$ cat src/rtl/pipe_stage_reg.sv
// rtl/pipe_stage_reg.sv - two-entry skid pipeline stage register with flush/exception clear (optional PIPE_STALL_CNT_EN stall counter)
module pipe_stage_reg #(
    parameter int          DATA_W = 128,
    parameter logic [31:0] EXC_PC = 32'h0000_4180
) (
    input  logic              clk,
    input  logic              reset,
    input  logic              flush,
    input  logic              req,
    input  logic              in_valid,
    output logic              in_ready,
    input  logic [31:0]       in_pc,
    input  logic              in_bd,
    input  logic [4:0]        in_exc,
    input  logic [DATA_W-1:0] in_data,
    output logic              out_valid,
    input  logic              out_ready,
    output logic [31:0]       out_pc,
    output logic              out_bd,
    output logic [4:0]        out_exc,
    output logic [DATA_W-1:0] out_data
`ifdef PIPE_STALL_CNT_EN
    ,
    output logic [15:0]       stall_cnt
`endif
);

    typedef enum logic [1:0] {
        EMPTY = 2'd0,
        FULL  = 2'd1,
        SKID  = 2'd2
    } state_t;

    state_t state_q;
    state_t state_d;

    // The out_* registers are the main entry; the skid entry only catches
    // the one beat that arrives while the downstream is stalled.
    logic [31:0]       skid_pc;
    logic              skid_bd;
    logic [4:0]        skid_exc;
    logic [DATA_W-1:0] skid_data;

    logic accept;
    logic drain;
    logic load_main_in;
    logic load_main_skid;
    logic load_skid;

    // Next-state and load-enable decode from the handshake.
    always_comb begin
        state_d        = state_q;
        load_main_in   = 1'b0;
        load_main_skid = 1'b0;
        load_skid      = 1'b0;
        accept         = in_valid & in_ready;
        drain          = out_valid & out_ready;
        case (state_q)
            EMPTY: begin
                if (accept) begin
                    state_d      = FULL;
                    load_main_in = 1'b1;
                end
            end
            FULL: begin
                if (accept && drain) begin
                    load_main_in = 1'b1;
                end else if (drain) begin
                    state_d = EMPTY;
                end else if (accept) begin
                    state_d   = SKID;
                    load_skid = 1'b1;
                end
            end
            SKID: begin
                if (drain) begin
                    state_d        = FULL;
                    load_main_skid = 1'b1;
                end
            end
            default: state_d = EMPTY;
        endcase
    end

    // State and handshake flags; in_ready/out_valid are registered from the
    // next state so in_ready has no combinational path from out_ready.
    always_ff @(posedge clk) begin
        if (reset || req || flush) begin
            state_q   <= EMPTY;
            in_ready  <= 1'b1;
            out_valid <= 1'b0;
        end else begin
            state_q   <= state_d;
            in_ready  <= (state_d != SKID);
            out_valid <= (state_d != EMPTY);
        end
    end

    // Main entry: cleared by reset/flush, loaded with the handler PC on req,
    // otherwise refilled from the input or from the skid entry.
    always_ff @(posedge clk) begin
        if (reset) begin
            out_pc   <= '0;
            out_bd   <= 1'b0;
            out_exc  <= '0;
            out_data <= '0;
        end else if (req || flush) begin
            out_pc   <= req ? EXC_PC : 32'h0;
            out_bd   <= 1'b0;
            out_exc  <= '0;
            out_data <= '0;
        end else if (load_main_in) begin
            out_pc   <= in_pc;
            out_bd   <= in_bd;
            out_exc  <= in_exc;
            out_data <= in_data;
        end else if (load_main_skid) begin
            out_pc   <= skid_pc;
            out_bd   <= skid_bd;
            out_exc  <= skid_exc;
            out_data <= skid_data;
        end
    end

    // Skid entry: captures the input when main is stalled and occupied.
    always_ff @(posedge clk) begin
        if (reset || req || flush) begin
            skid_pc   <= '0;
            skid_bd   <= 1'b0;
            skid_exc  <= '0;
            skid_data <= '0;
        end else if (load_skid) begin
            skid_pc   <= in_pc;
            skid_bd   <= in_bd;
            skid_exc  <= in_exc;
            skid_data <= in_data;
        end
    end

`ifdef PIPE_STALL_CNT_EN
    // Saturating count of cycles the downstream held off a valid entry;
    // only reset clears it so flushes do not hide stall history.
    always_ff @(posedge clk) begin
        if (reset) begin
            stall_cnt <= '0;
        end else if (out_valid && !out_ready && (stall_cnt != 16'hFFFF)) begin
            stall_cnt <= stall_cnt + 16'd1;
        end
    end
`endif

endmodule

$ cat config.mk
export PLATFORM = asap7
export DESIGN_NAME = pipe_stage_reg
export DESIGN_NICKNAME = d
export VERILOG_FILES = /design/src/rtl/pipe_stage_reg.sv
export SDC_FILE = /design/constraint.sdc
export NUM_CORES = 1
export LEC_CHECK = 0
export ABC_AREA = 1
export ABC_CLOCK_PERIOD_IN_PS = 320
export BUFFER_PORTS_ARGS = -buffer_cell BUFx2_ASAP7_75t_R
export CAP_MARGIN = 15
export CORE_MARGIN = 1.5
export CORE_UTILIZATION = 29
export CORNER = TC
export CTS_CLUSTER_DIAMETER = 40
export DETAILED_ROUTE_END_ITERATION = 12
export PLACE_DENSITY_LB_ADDON = 0.15
export SLEW_MARGIN = 20
export SYNTH_ARGS = -nofsm -noshare
export SYNTH_HDL_FRONTEND = slang
export SYNTH_SLANG_ARGS = --single-unit
$ cat constraint.sdc
# times in ps, capacitances in fF
create_clock -name clk -period 320 [get_ports clk]
set_input_delay 48 -clock clk [delete_from_list [all_inputs] [get_ports clk]]
set_output_delay 48 -clock clk [all_outputs]
set_load 5 [all_outputs]
After elaboration in Yosys (flattened, before gate mapping). Index checks and enable logic that the tools add are counted.

Bits in registers: 336. Output and inout bits: 168. Logic and storage cells: 49.

Equality and inequality tests: 3. Mux-type cells: 24. Bitwise operators: 2. Reductions and logical operators: 9.

Operator list (count): $mux W128 (2); $mux W32 (3); $mux W15 (1); $mux W2 (5); $mux W5 (2); $mux W1 (9); $pmux W2 S3 (1); $reduce_bool A2 Y1 (2); $logic_or A1 B1 Y1 (3); $reduce_bool A3 Y1 (1); $and A1 B1 Y1 (2); $eq A2 B1 Y1 const B (1); $eq A2 B2 Y1 const B (1); $logic_not A2 Y1 (1); $ne A2 B2 Y1 const B (1); $pmux W1 S2 (1); $reduce_or A2 Y1 (1); $logic_and A1 B1 Y1 (1).

Depth between registers and ports, before layout. Gate-level depths: netlist of the first run.

Depth in word-level cells: 6. Mapped depth: 10.

Least setup slack after synthesis of the first run. Ideal clock, no wire load.

Path type: register to register. Start point: reg out_valid. End point: reg out_pc[0]. Setup time: 21.5 ps. Arrival time: 256.1 ps. Path slack: 42.4 ps. Cell stages (with the launch flop): 11. Cells stage by stage: DFFHQNx1 > INVx2 > AOI21x1 > BUFx3 > NOR2x2 > INVx2 > BUFx3 > BUFx6f > OAI21x1 > NAND2x1 > AOI21x1.

Longest elaborated chain between the ends: 6. Elaborated cells between the ends (all ways): 9. Classes of those cells: mux (6); bitwise (1); reduce/logical (2).

RTL lines: from (decl) (RTL line 16) `output logic out_valid,`; from (signal assigned) (RTL line 95) `out_valid <= (state_d != EMPTY);`; $and A1 B1 Y1 * (RTL line 57) `drain = out_valid & out_ready;`; $logic_and A1 B1 Y1 (RTL line 66) `if (accept && drain) begin`; $mux W1 (RTL line 66); $pmux W1 S2 (RTL line 58) `case (state_q)`; $mux W32 (RTL line 112) `end else if (load_main_in) begin`; $mux W32 (RTL line 107) `end else if (req || flush) begin`; to (signal assigned) (RTL line 108) `out_pc <= req ? EXC_PC : 32'h0;`; to (signal assigned) (RTL line 113) `out_pc <= in_pc;`; to (signal assigned) (RTL line 118) `out_pc <= skid_pc;`; to (decl) (RTL line 18) `output logic [31:0] out_pc,`.

Every way passes the cells marked *; elsewhere a longest branch is shown, timed or not. A chain may end at the register's enable or synchronous reset.

Worst setup path in the final report of the first run.
Start point: reg state_q[0]. End point: reg out_data[10].

Longest elaborated chain between the ends: 3. Elaborated cells between the ends (all ways): 7. Classes of those cells: eq/ne (2); mux (3); reduce/logical (2).

RTL lines: from (decl) (RTL line 34) `state_t state_q;`; from (signal assigned) (RTL line 93) `state_q <= state_d;`; $eq A2 B1 Y1, or another cell as far along (RTL line 58); $pmux W1 S2 or $mux W1 (tied branches) (RTL line 58); $mux W128 or $reduce_bool A2 Y1 (tied branches); to (signal assigned) (RTL line 116) `out_data <= in_data;`; to (signal assigned) (RTL line 121) `out_data <= skid_data;`; to (decl) (RTL line 21) `output logic [DATA_W-1:0] out_data`.

Several ways; a longest one is shown, not always the timed one.

==> reports/qor.csv, run 1 <==
stage,metric,value,unit
place,dpl cell area,255,sq um
synthesis,Syn Nets,1939,
clock_network,Root Buffer,BUFx8,
clock_network,total CTS buffers,21,
route,DRT Pass-1 Iters,4,
global_routing,vias in the first global route,16700,
clock_network,clk buf depth,3,
route,vias after detailed routing,17100,
global_routing,first-pass GRT wire length,9310,um
clock_network,"CTS clk-pin slew, worst paths",18,ps
global_routing,total track usage,7.51,%
place,I/O Buffers,339,
clock_network,Sink Count,336,
timing,RSZ-0062 raised after global routing,no,
timing,Layout Skew,9.23,ps
clock_network,later-pin clock latency in the skew report,91,ps
critical_path,Worst EP required,396,ps
layout,area growth from synthesis to final layout,26.8,%
critical_path,FF-to-FF Start,state_q[0],
synthesis,register bit count reported by yosys,336,
floorplan,I/O pin total,340,
power,Pwr per Cell Area,9240,mW/mm^2
synthesis,syn_area_per_cell,0.128,sq um
critical_path,Worst setup SP type,flop,
synthesis,post-synthesis sequential area ratio,43.2,%
synthesis,Syn Inst Count,1767,
critical_path,crit path capture type,flop,
timing,Final Max Tran Viols,0,
hold_path,min-delay src,in_pc[19],
floorplan,row count,103,
timing,setup violators final,0,
run_status,outcome,"complete, no violations",
clock_network,CTS tree,built,
layout,number of nets in the layout,2536,
timing,Tcrit/Tclk final,97.1,%
timing,Least-Margin Pin Slew,180,ps
global_routing,largest net degree at the start of global routing,68,
synthesis,synthesized cell area,227,sq um
route,DR DRC count,0,
critical_path,worst setup path category,reg2reg,
timing,Worst slew margin,43.6,%
timing,final hold violations,0,
critical_path,crit path max fanout,67,
timing,post-layout minimum cycle time,311,ps
place,GP Congestion,0.531,
hold_path,worst hold path type,in2reg,
layout,Finished Cell Area,287,sq um
run,Max-Cap Viols,0,
floorplan,Die Span X,31.0,um
route,Routed WL,6120,um
critical_path,Worst Path Arrival,386,ps
floorplan,Initial Utilization,29.2,%
power,peak supply drop,0.00535,V
route,DR WL/cell,2.32,um
route,Via density,6.48,
power,leakage,0.270,uW
layout,# diodes,0,
layout,layout cell share with drive strength beyond 1,45.9,%
layout,Final Util,37.0,%
floorplan,CORE AREA,776,sq um
floorplan,die height,31.0,um
place,HPWL after detailed placement,4190,um
timing,Max Clk Rate,3.22,GHz
route,antenna-violating nets left,0,
global_routing,grt total ovfl,0,
timing,setup TNS,0,ps
synthesis,Synth warnings,1,
synthesis,Synth cell types,22,
floorplan,DIE AREA,959,sq um
route,initial drt markers,187,
critical_path,crit path launch,state_q[0],
clock_network,htree depth,1,
==> through the flow <==
stage	setup WS [ps]	std cells	power (uW)	hold slack, ps
floorplan	42.4	1767	1490	58.8
global placement	30.5	2291	1570	69.4
detailed placement	26.8	2291	1570	69.3
CTS	26.0	2634	2680	1.80
global route	2.71	2635	2730	6.26
finish	9.25	2635	2660	12.4
==> cell usage after synthesis <==
master / number / area (sq um)
BUFx3: 25 / 2.19
DFFHQNx1: 336 / 98.0
BUFx4: 5 / 0.510
INVx3: 1 / 0.0729
AOI21x1: 169 / 19.7
NAND2x1: 32 / 2.80
AND2x2: 2 / 0.175
NOR2x1: 280 / 24.5
OA21x2: 333 / 34.0
NAND3x2: 1 / 0.292
AO21x1: 136 / 11.9
BUFx5: 2 / 0.233
NAND2x2: 1 / 0.146
BUFx2: 87 / 6.34
BUFx4f: 9 / 1.05
BUFx6f: 6 / 0.875
INVx1: 235 / 10.3
NOR3x1: 1 / 0.160
OAI21x1: 67 / 7.81
INVx2: 5 / 0.292
NAND3x1: 32 / 5.13
NOR2x2: 2 / 0.292
==> power by group <==
group          internal, uW  leakage (uW)  switching, uW
combinational           145         0.182            175
sequential             1260        0.0737           9.45
clock                   597        0.0143            467
total                  2010         0.270            651
==> cells in the final DEF (no fill, tap or decap) <==
cell type / netlist / routed
NOR3x1: 1 / 1
BUFx8: 0 / 3
BUFx2: 87 / 650
NAND2x1: 32 / 32
BUFx16f: 0 / 18
INVx8: 0 / 1
INVx3: 1 / 2
BUFx3: 25 / 33
AOI21x1: 169 / 169
BUFx4f: 9 / 2
NOR2x2: 2 / 3
OAI21x1: 67 / 67
AND2x2: 2 / 2
NAND3x2: 1 / 1
OA21x2: 333 / 333
DFFHQNx1: 336 / 336
NAND2x2: 1 / 1
INVx2: 5 / 4
INVx6: 0 / 1
NAND3x1: 32 / 32
AO21x1: 136 / 136
BUFx10: 0 / 5
INVx1: 235 / 235
BUFx6f: 6 / 25
BUFx24: 0 / 5
NOR2x1: 280 / 279
CKINVDCx6p67: 0 / 1
==> critical path, cell delays in order, from the launching register on <==
cell and delay, ps:
DFFHQNx1 65, INVx2 18, NOR2x1 21, NAND2x2 21
OAI21x1 21, BUFx24 39, NOR2x1 26, OA21x2 28
==> kinds of logic (layout without fill, tap and decap cells) <==
family                 Yosys count  count (layout)  share of synthesized area [%]
buffers and inverters          375             985                           9.63
AO/OA/AOI/OAI                  705             705                           32.4
flip-flops                     336             336                           43.2
AND/OR/NAND/NOR                351             351                           14.8
==> flip-flops by register name, summed over array words and instances (netlist names), 2 cells and up <==
name,count
out_exc,5
skid_data,128
out_pc,32
skid_pc,32
skid_exc,5
state_q,2
out_data,128
==> final timing paths <==
| kind | endpoint | slack, ps | cells past startpoint |
|---|---|---|---|
| worst max-delay path | out_data[10] | 9 | 7 |
| worst min-delay path | skid_pc[19] | 12 | 4 |
| worst max register to register | out_data[10] | 9 | 7 |
| worst min register to register | skid_pc[29] | 69 | 2 |
==> layout make-up <==
cell class | count | area, sq um
well taps | 258 | 7.52
inverters | 241 | 10.8
repair buffers | 708 | 54.7
flip-flops and latches | 336 | 98.0
clock buffers | 33 | 8.98
multi-input cells | 1056 | 107
clock inverters | 3 | 0.496
fillers | 3864 | 489
==> per-layer routing <==
metal	wire length, um	track usage [%]	vias to the layer above
M7	0	0	-
M3	2900	15.4	702
M1	-	-	6869
M4	374	1.86	244
M2	2550	17.0	9260
M6	0	0	0
M5	296	2.16	0
==> repair_timing <==
item / in CTS / in global routing
endpoints found under the hold margin: 323 / 0
hold buffers: 307 / 0
setup buffers: 0 / 1
gates resized for setup: 0 / 1
setup endpoints to repair: 0 / 16
Power figures use the tool's default switching activity.
==> run 2, diff against run 1 <==
--- a/config.mk
+++ b/config.mk
@@ -15,6 +15,7 @@
 export CTS_CLUSTER_DIAMETER = 40
 export DETAILED_ROUTE_END_ITERATION = 12
 export PLACE_DENSITY_LB_ADDON = 0.15
+export REMOVE_ABC_BUFFERS = 1
 export SLEW_MARGIN = 20
 export SYNTH_ARGS = -nofsm -noshare
 export SYNTH_HDL_FRONTEND = slang
==> run 2 against run 1 <==
  * Clock power down 9%
  * Clock skew up 1.7 ps
  * Via count about the same
  * Cell area about the same
  * First-iteration DRC count up 8.6%
  * Cell count up 0.30%
  * Critical path depth up 1
  * Largest cell class unchanged
  * Largest power group unchanged
  * Highest routed layer unchanged
==> reports/qor.csv, run 2 (synthesis gave the netlist of run 1 again) <==
stage,metric,value,unit
clock_network,Sink Count,336,
run,Max-Cap Viols,0,
global_routing,grt total ovfl,0,
route,vias after detailed routing,17100,
global_routing,largest net degree at the start of global routing,90,
clock_network,"CTS clk-pin slew, worst paths",17,ps
timing,final hold violations,0,
layout,number of nets in the layout,2544,
timing,Tcrit/Tclk final,90.9,%
global_routing,total track usage,7.39,%
layout,# diodes,0,
route,DR WL/cell,2.29,um
floorplan,CORE AREA,776,sq um
critical_path,worst setup path category,reg2reg,
place,GP Congestion,0.530,
timing,Max Clk Rate,3.44,GHz
timing,Worst Hold Slack,10.6,ps
critical_path,Worst Path Arrival,373,ps
route,DR DRC count,0,
layout,Top Registers,"out_data: 128 flops, skid_data: 128 flops",
route,wire length on M2,2650,um
clock_network,CTS tree,built,
place,HPWL after detailed placement,4120,um
critical_path,CP peak stage delay,66,ps
layout,Final Util,37.0,%
floorplan,Die Span X,31.0,um
power,peak supply drop,0.00412,V
critical_path,Worst EP required,402,ps
route,initial drt markers,203,
timing,Least-Margin Pin Slew,154,ps
critical_path,Buf/Inv on CP,3,
layout,area growth from synthesis to final layout,26.8,%
clock_network,clk buf depth,3,
timing,Final Max Tran Viols,0,
route,Routed WL,6050,um
timing,setup violators final,0,
critical_path,crit path max fanout,11,
layout,"most common cell after layout, fill and taps aside",BUFx2,
critical_path,Crit path max-delay family,buffers and inverters,
floorplan,row count,103,
floorplan,Initial Utilization,29.2,%
layout,layout cell share with drive strength beyond 1,46.0,%
clock_network,Resized cells post-CTS,0,
floorplan,DIE AREA,959,sq um
power,leakage,0.271,uW
route,antenna-violating nets left,0,
clock_network,total CTS buffers,21,
route,DRT Pass-1 Iters,4,
route,M4 routed WL,447,um
critical_path,Worst setup SP type,flop,
critical_path,CP Cell Sequence,INVx2 > AOI21x1 > NOR2x2 > INVx2 > BUFx3 > OAI21x1 > NAND2x1 > AOI21x1,
timing,RSZ-0062 raised after global routing,no,
global_routing,vias in the first global route,16800,
power,Pwr per Cell Area,8920,mW/mm^2
clock_network,later-pin clock latency in the skew report,95,ps
route,M3 WL,2710,um
route,Via density,6.46,
layout,Filler cells,3884,
global_routing,first-pass GRT wire length,9220,um
run_status,outcome,"complete, no violations",
place,I/O Buffers,339,
timing,post-layout minimum cycle time,291,ps
clock_network,htree depth,1,
layout,"commonest cells after routing, fill and taps aside","BUFx2 (650), DFFHQNx1 (336), OA21x2 (333)",
floorplan,die height,31.0,um
clock_network,Root Buffer,BUFx8,
timing,Layout Skew,10.9,ps
critical_path,crit path capture type,flop,
hold_path,worst hold path type,in2reg,
floorplan,I/O pin total,340,
critical_path,Worst path slowest cell,DFFHQNx1,
timing,Worst slew margin,52.0,%
## run 2: cell types whose count changed in the layout (fill, tap and decap cells not counted), sizes merged
| cell | before | now |
|---|---|---|
| CKINVDC | 1 | 0 |
| INV | 243 | 245 |
| BUF | 741 | 748 |
## run 2: per-stage QoR
step	setup TNS [ps]	setup slack, ps	cell area, sq um	power (uW)	instances
after floorplan	-236006	-994	216	1470	1633
after global placement	0	18.3	257	1580	2300
after detailed placement	0	28.7	257	1580	2300
after CTS	0	23.3	287	2590	2643
after global routing	0	10.9	287	2630	2643
final	0	29.0	287	2560	2643
## run 2: worst min-delay path, stage by stage
cell and delay [ps]:
BUFx2 15, BUFx2 18, BUFx2 18, OA21x2 22
## run 2: report_power, final
group / internal [uW] / switching [uW] / leakage (uW) / total, uW
registers: 1260 / 9.34 / 0.0737 / 1270
logic: 148 / 174 / 0.185 / 323
clock network: 506 / 460 / 0.0123 / 966
total: 1920 / 644 / 0.271 / 2560
## run 2: cell type report
| type | count | area (sq um) | area share (%) |
|---|---|---|---|
| multi-input combinational | 1056 | 107 | 37.2 |
| sequential | 336 | 98.0 | 34.1 |
| timing repair buffer | 716 | 56.1 | 19.5 |
| inverter | 241 | 10.8 | 3.75 |
| clock buffer | 32 | 7.76 | 2.70 |
| tap | 258 | 7.52 | 2.62 |
| clock inverter | 4 | 0.394 | 0.137 |
## run 2: worst paths after layout
check                from  cells past startpoint              to  slack (ps)
max             out_valid                      8      out_pc[22]          29
min          in_data[106]                      4  skid_data[106]          11
max reg2reg     out_valid                      8      out_pc[22]          29
min reg2reg   skid_pc[25]                      2     skid_pc[25]          69
## run 2: what timing repair did
action,CTS,global route
setup buffers,0,0
setup endpoints to repair,0,0
hold buffers,307,0
endpoints found under the hold margin,332,0
## run 2: routing by layer
metal	track usage, %	part of all wire [%]	vias to the layer above
M1	-	-	6885
M2	17.7	44	9257
M3	14.4	45	708
M4	2.34	7.4	215
M5	1.66	3.9	0
M6	0	0	0
M7	0	0	-
==> run 3, diff against run 2 <==
--- a/config.mk
+++ b/config.mk
@@ -10,7 +10,7 @@
 export BUFFER_PORTS_ARGS = -buffer_cell BUFx2_ASAP7_75t_R
 export CAP_MARGIN = 15
 export CORE_MARGIN = 1.5
-export CORE_UTILIZATION = 29
+export CORE_UTILIZATION = 27
 export CORNER = TC
 export CTS_CLUSTER_DIAMETER = 40
 export DETAILED_ROUTE_END_ITERATION = 12
==> run 3 against run 2 <==
  * First-iteration DRC count down 0.99%
  * Global-route usage down 0.19 points
  * Sequential cell count unchanged
  * Combinational power about the same
  * Clock-buffer cell count up 4
  * Cell count down 0.19%
  * Non-clock buffer count down 15
  * Critical path type unchanged
  * Largest cell class unchanged
==> reports/qor.csv, run 3 (synthesis gave the netlist of run 1 again) <==
stage,metric,value,unit
run_status,outcome,"complete, no violations",
route,M4 routed WL,492,um
route,initial drt markers,201,
floorplan,I/O pin total,340,
global_routing,largest net degree at the start of global routing,79,
critical_path,register-to-register setup slack,17,ps
clock_network,clk buf depth,3,
floorplan,DIE AREA,0.00102,sq mm
hold_path,cell count of the worst hold path,4,
global_routing,vias in the first global route,16500,
hold_path,worst hold path type,in2reg,
route,antenna-violating nets left,0,
route,Via density,6.47,
critical_path,Worst path slowest cell,DFFHQNx1,
place,"number of placed instances, taps included",2293,
critical_path,worst setup path category,reg2reg,
global_routing,grt total ovfl,0,
critical_path,CP peak stage delay,66,ps
power,Pwr Total,2620,uW
layout,multi-input combinational cell area,107,sq um
clock_network,Resized cells post-CTS,0,
floorplan,CORE AREA,828,sq um
global_routing,first-pass GRT wire length,9500,um
clock_network,total CTS buffers,22,
critical_path,path depth of the worst reg2reg path,10,
critical_path,crit path launch,state_q[0],
route,wire length on M2,2740,um
critical_path,Buf/Inv on CP,4,
clock_network,htree depth,1,
critical_path,R2R Path End,out_pc[14],
clock_network,later-pin clock latency in the skew report,93,ps
global_routing,total track usage,7.19,%
layout,Filler cells,4040,
floorplan,die height,32.0,um
layout,"most common cell after layout, fill and taps aside",BUFx2,
place,GP Congestion,0.540,
route,DR DRC count,0,
clock_network,Root Buffer,BUFx8,
critical_path,crit path max fanout,56,
layout,layout cell share with drive strength beyond 1,45.7,%
place,I/O Buffers,339,
clock_network,"CTS clk-pin slew, worst paths",16,ps
timing,Final Max Tran Viols,0,
critical_path,CP Cell Sequence,INVx2 > NOR2x1 > NAND2x2 > OAI21x1 > BUFx24 > OAI21x1 > BUFx2 > NOR2x1 > NOR2x1 > BUFx2,
floorplan,Die Span X,32.0,um
power,peak supply drop,0.00345,V
timing,Max Clk Rate,3.30,GHz
critical_path,cell mode on critical path,NOR2x1,
critical_path,crit path capture type,flop,
critical_path,Crit path max-delay family,buffers and inverters,
layout,Register Area,98.0,sq um
critical_path,CP endpoint,out_pc[14],
timing,Worst slew margin,32.9,%
route,M3 WL,2790,um
layout,# diodes,0,
timing,fin worst setup slack,16.7,ps
timing,Tcrit/Tclk final,94.8,%
critical_path,Worst EP required,400,ps
floorplan,Initial Utilization,27.4,%
layout,number of nets in the layout,2530,
timing,final hold violations,0,
floorplan,row count,106,
run,Max-Cap Viols,0,
clock_network,Sink Count,336,
power,leakage,0.270,uW
critical_path,Worst Path Arrival,383,ps
timing,Layout Skew,8.49,ps
place,pre-CTS WS,26.4,ps
clock_network,CTS tree,built,
clock_network,post-CTS setup buffers,0,
route,vias after detailed routing,17100,
layout,Layout Cells excl Fill,2638,
route,DR WL/cell,2.37,um
timing,RSZ-0062 raised after global routing,no,
layout,area growth from synthesis to final layout,26.7,%
critical_path,Worst path depth,10,
critical_path,Worst setup SP type,flop,
route,Routed WL,6260,um
timing,setup violators final,0,
power,Pwr per Cell Area,9130,mW/mm^2
layout,Final Util,34.7,%
route,DRT Pass-1 Iters,4,
timing,post-layout minimum cycle time,303,ps
timing,Least-Margin Pin Slew,215,ps
timing,setup TNS,0,ps
layout,Top Registers,"out_data: 128 flops, skid_data: 128 flops",
place,HPWL after detailed placement,4220,um
layout,"commonest cells after routing, fill and taps aside","BUFx2 (651), DFFHQNx1 (336), OA21x2 (333)",
critical_path,FF-to-FF Start,state_q[0],
==> run 3: power by group <==
group          leakage, uW  total, uW  switching (uW)  internal [uW]
Sequential          0.0737       1280            9.50           1270
Combinational        0.183        322             175            147
Clock               0.0135       1020             461            562
==> run 3: per-layer routing <==
| layer | GRT usage, % | part of all wire [%] |
|---|---|---|
| M3 | 13.9 | 45 |
| M7 | 0 | 0 |
| M2 | 17.3 | 44 |
| M6 | 0 | 0 |
| M4 | 2.26 | 7.9 |
| M5 | 1.67 | 3.8 |
==> run 3: per-stage QoR <==
step                instance area, sq um  hold WS [ps]
finish                               287          11.5
global route                         287          3.94
CTS                                  287          1.31
global placement                     256          69.4
detailed placement                   256          69.3
floorplan                            216          42.7
==> run 3: repair_timing <==
item                                   in CTS  in global routing
setup endpoints to repair                   0                  0
hold buffers                              307                  0
endpoints found under the hold margin     332                  0
==> run 3: how the worst min path moves through the flow <==
stage / start / end / slack, ps
4_1_cts: in_data[18] / skid_data[18] / 1
5_1_grt: in_data[18] / skid_data[18] / 4
3_5_place_dp: skid_pc[0] / skid_pc[0] / 69
2_1_floorplan: reset / out_pc[0] / 43
3_3_place_gp: skid_pc[2] / skid_pc[2] / 69
6_report: in_data[18] / skid_data[18] / 11
==> run 3: area by class of cell <==
cell class | instances | share of cell area (%)
multi-input combinational | 1056 | 37.2
sequential | 336 | 34.1
timing repair buffer | 701 | 19.1
inverter | 241 | 3.75
clock buffer | 36 | 3.04
tap | 266 | 2.70
clock inverter | 2 | 0.0508
==> run 3: worst min-delay path, stage by stage <==
cell and delay (ps):
BUFx2 15, BUFx2 18, BUFx2 17, OA21x2 22
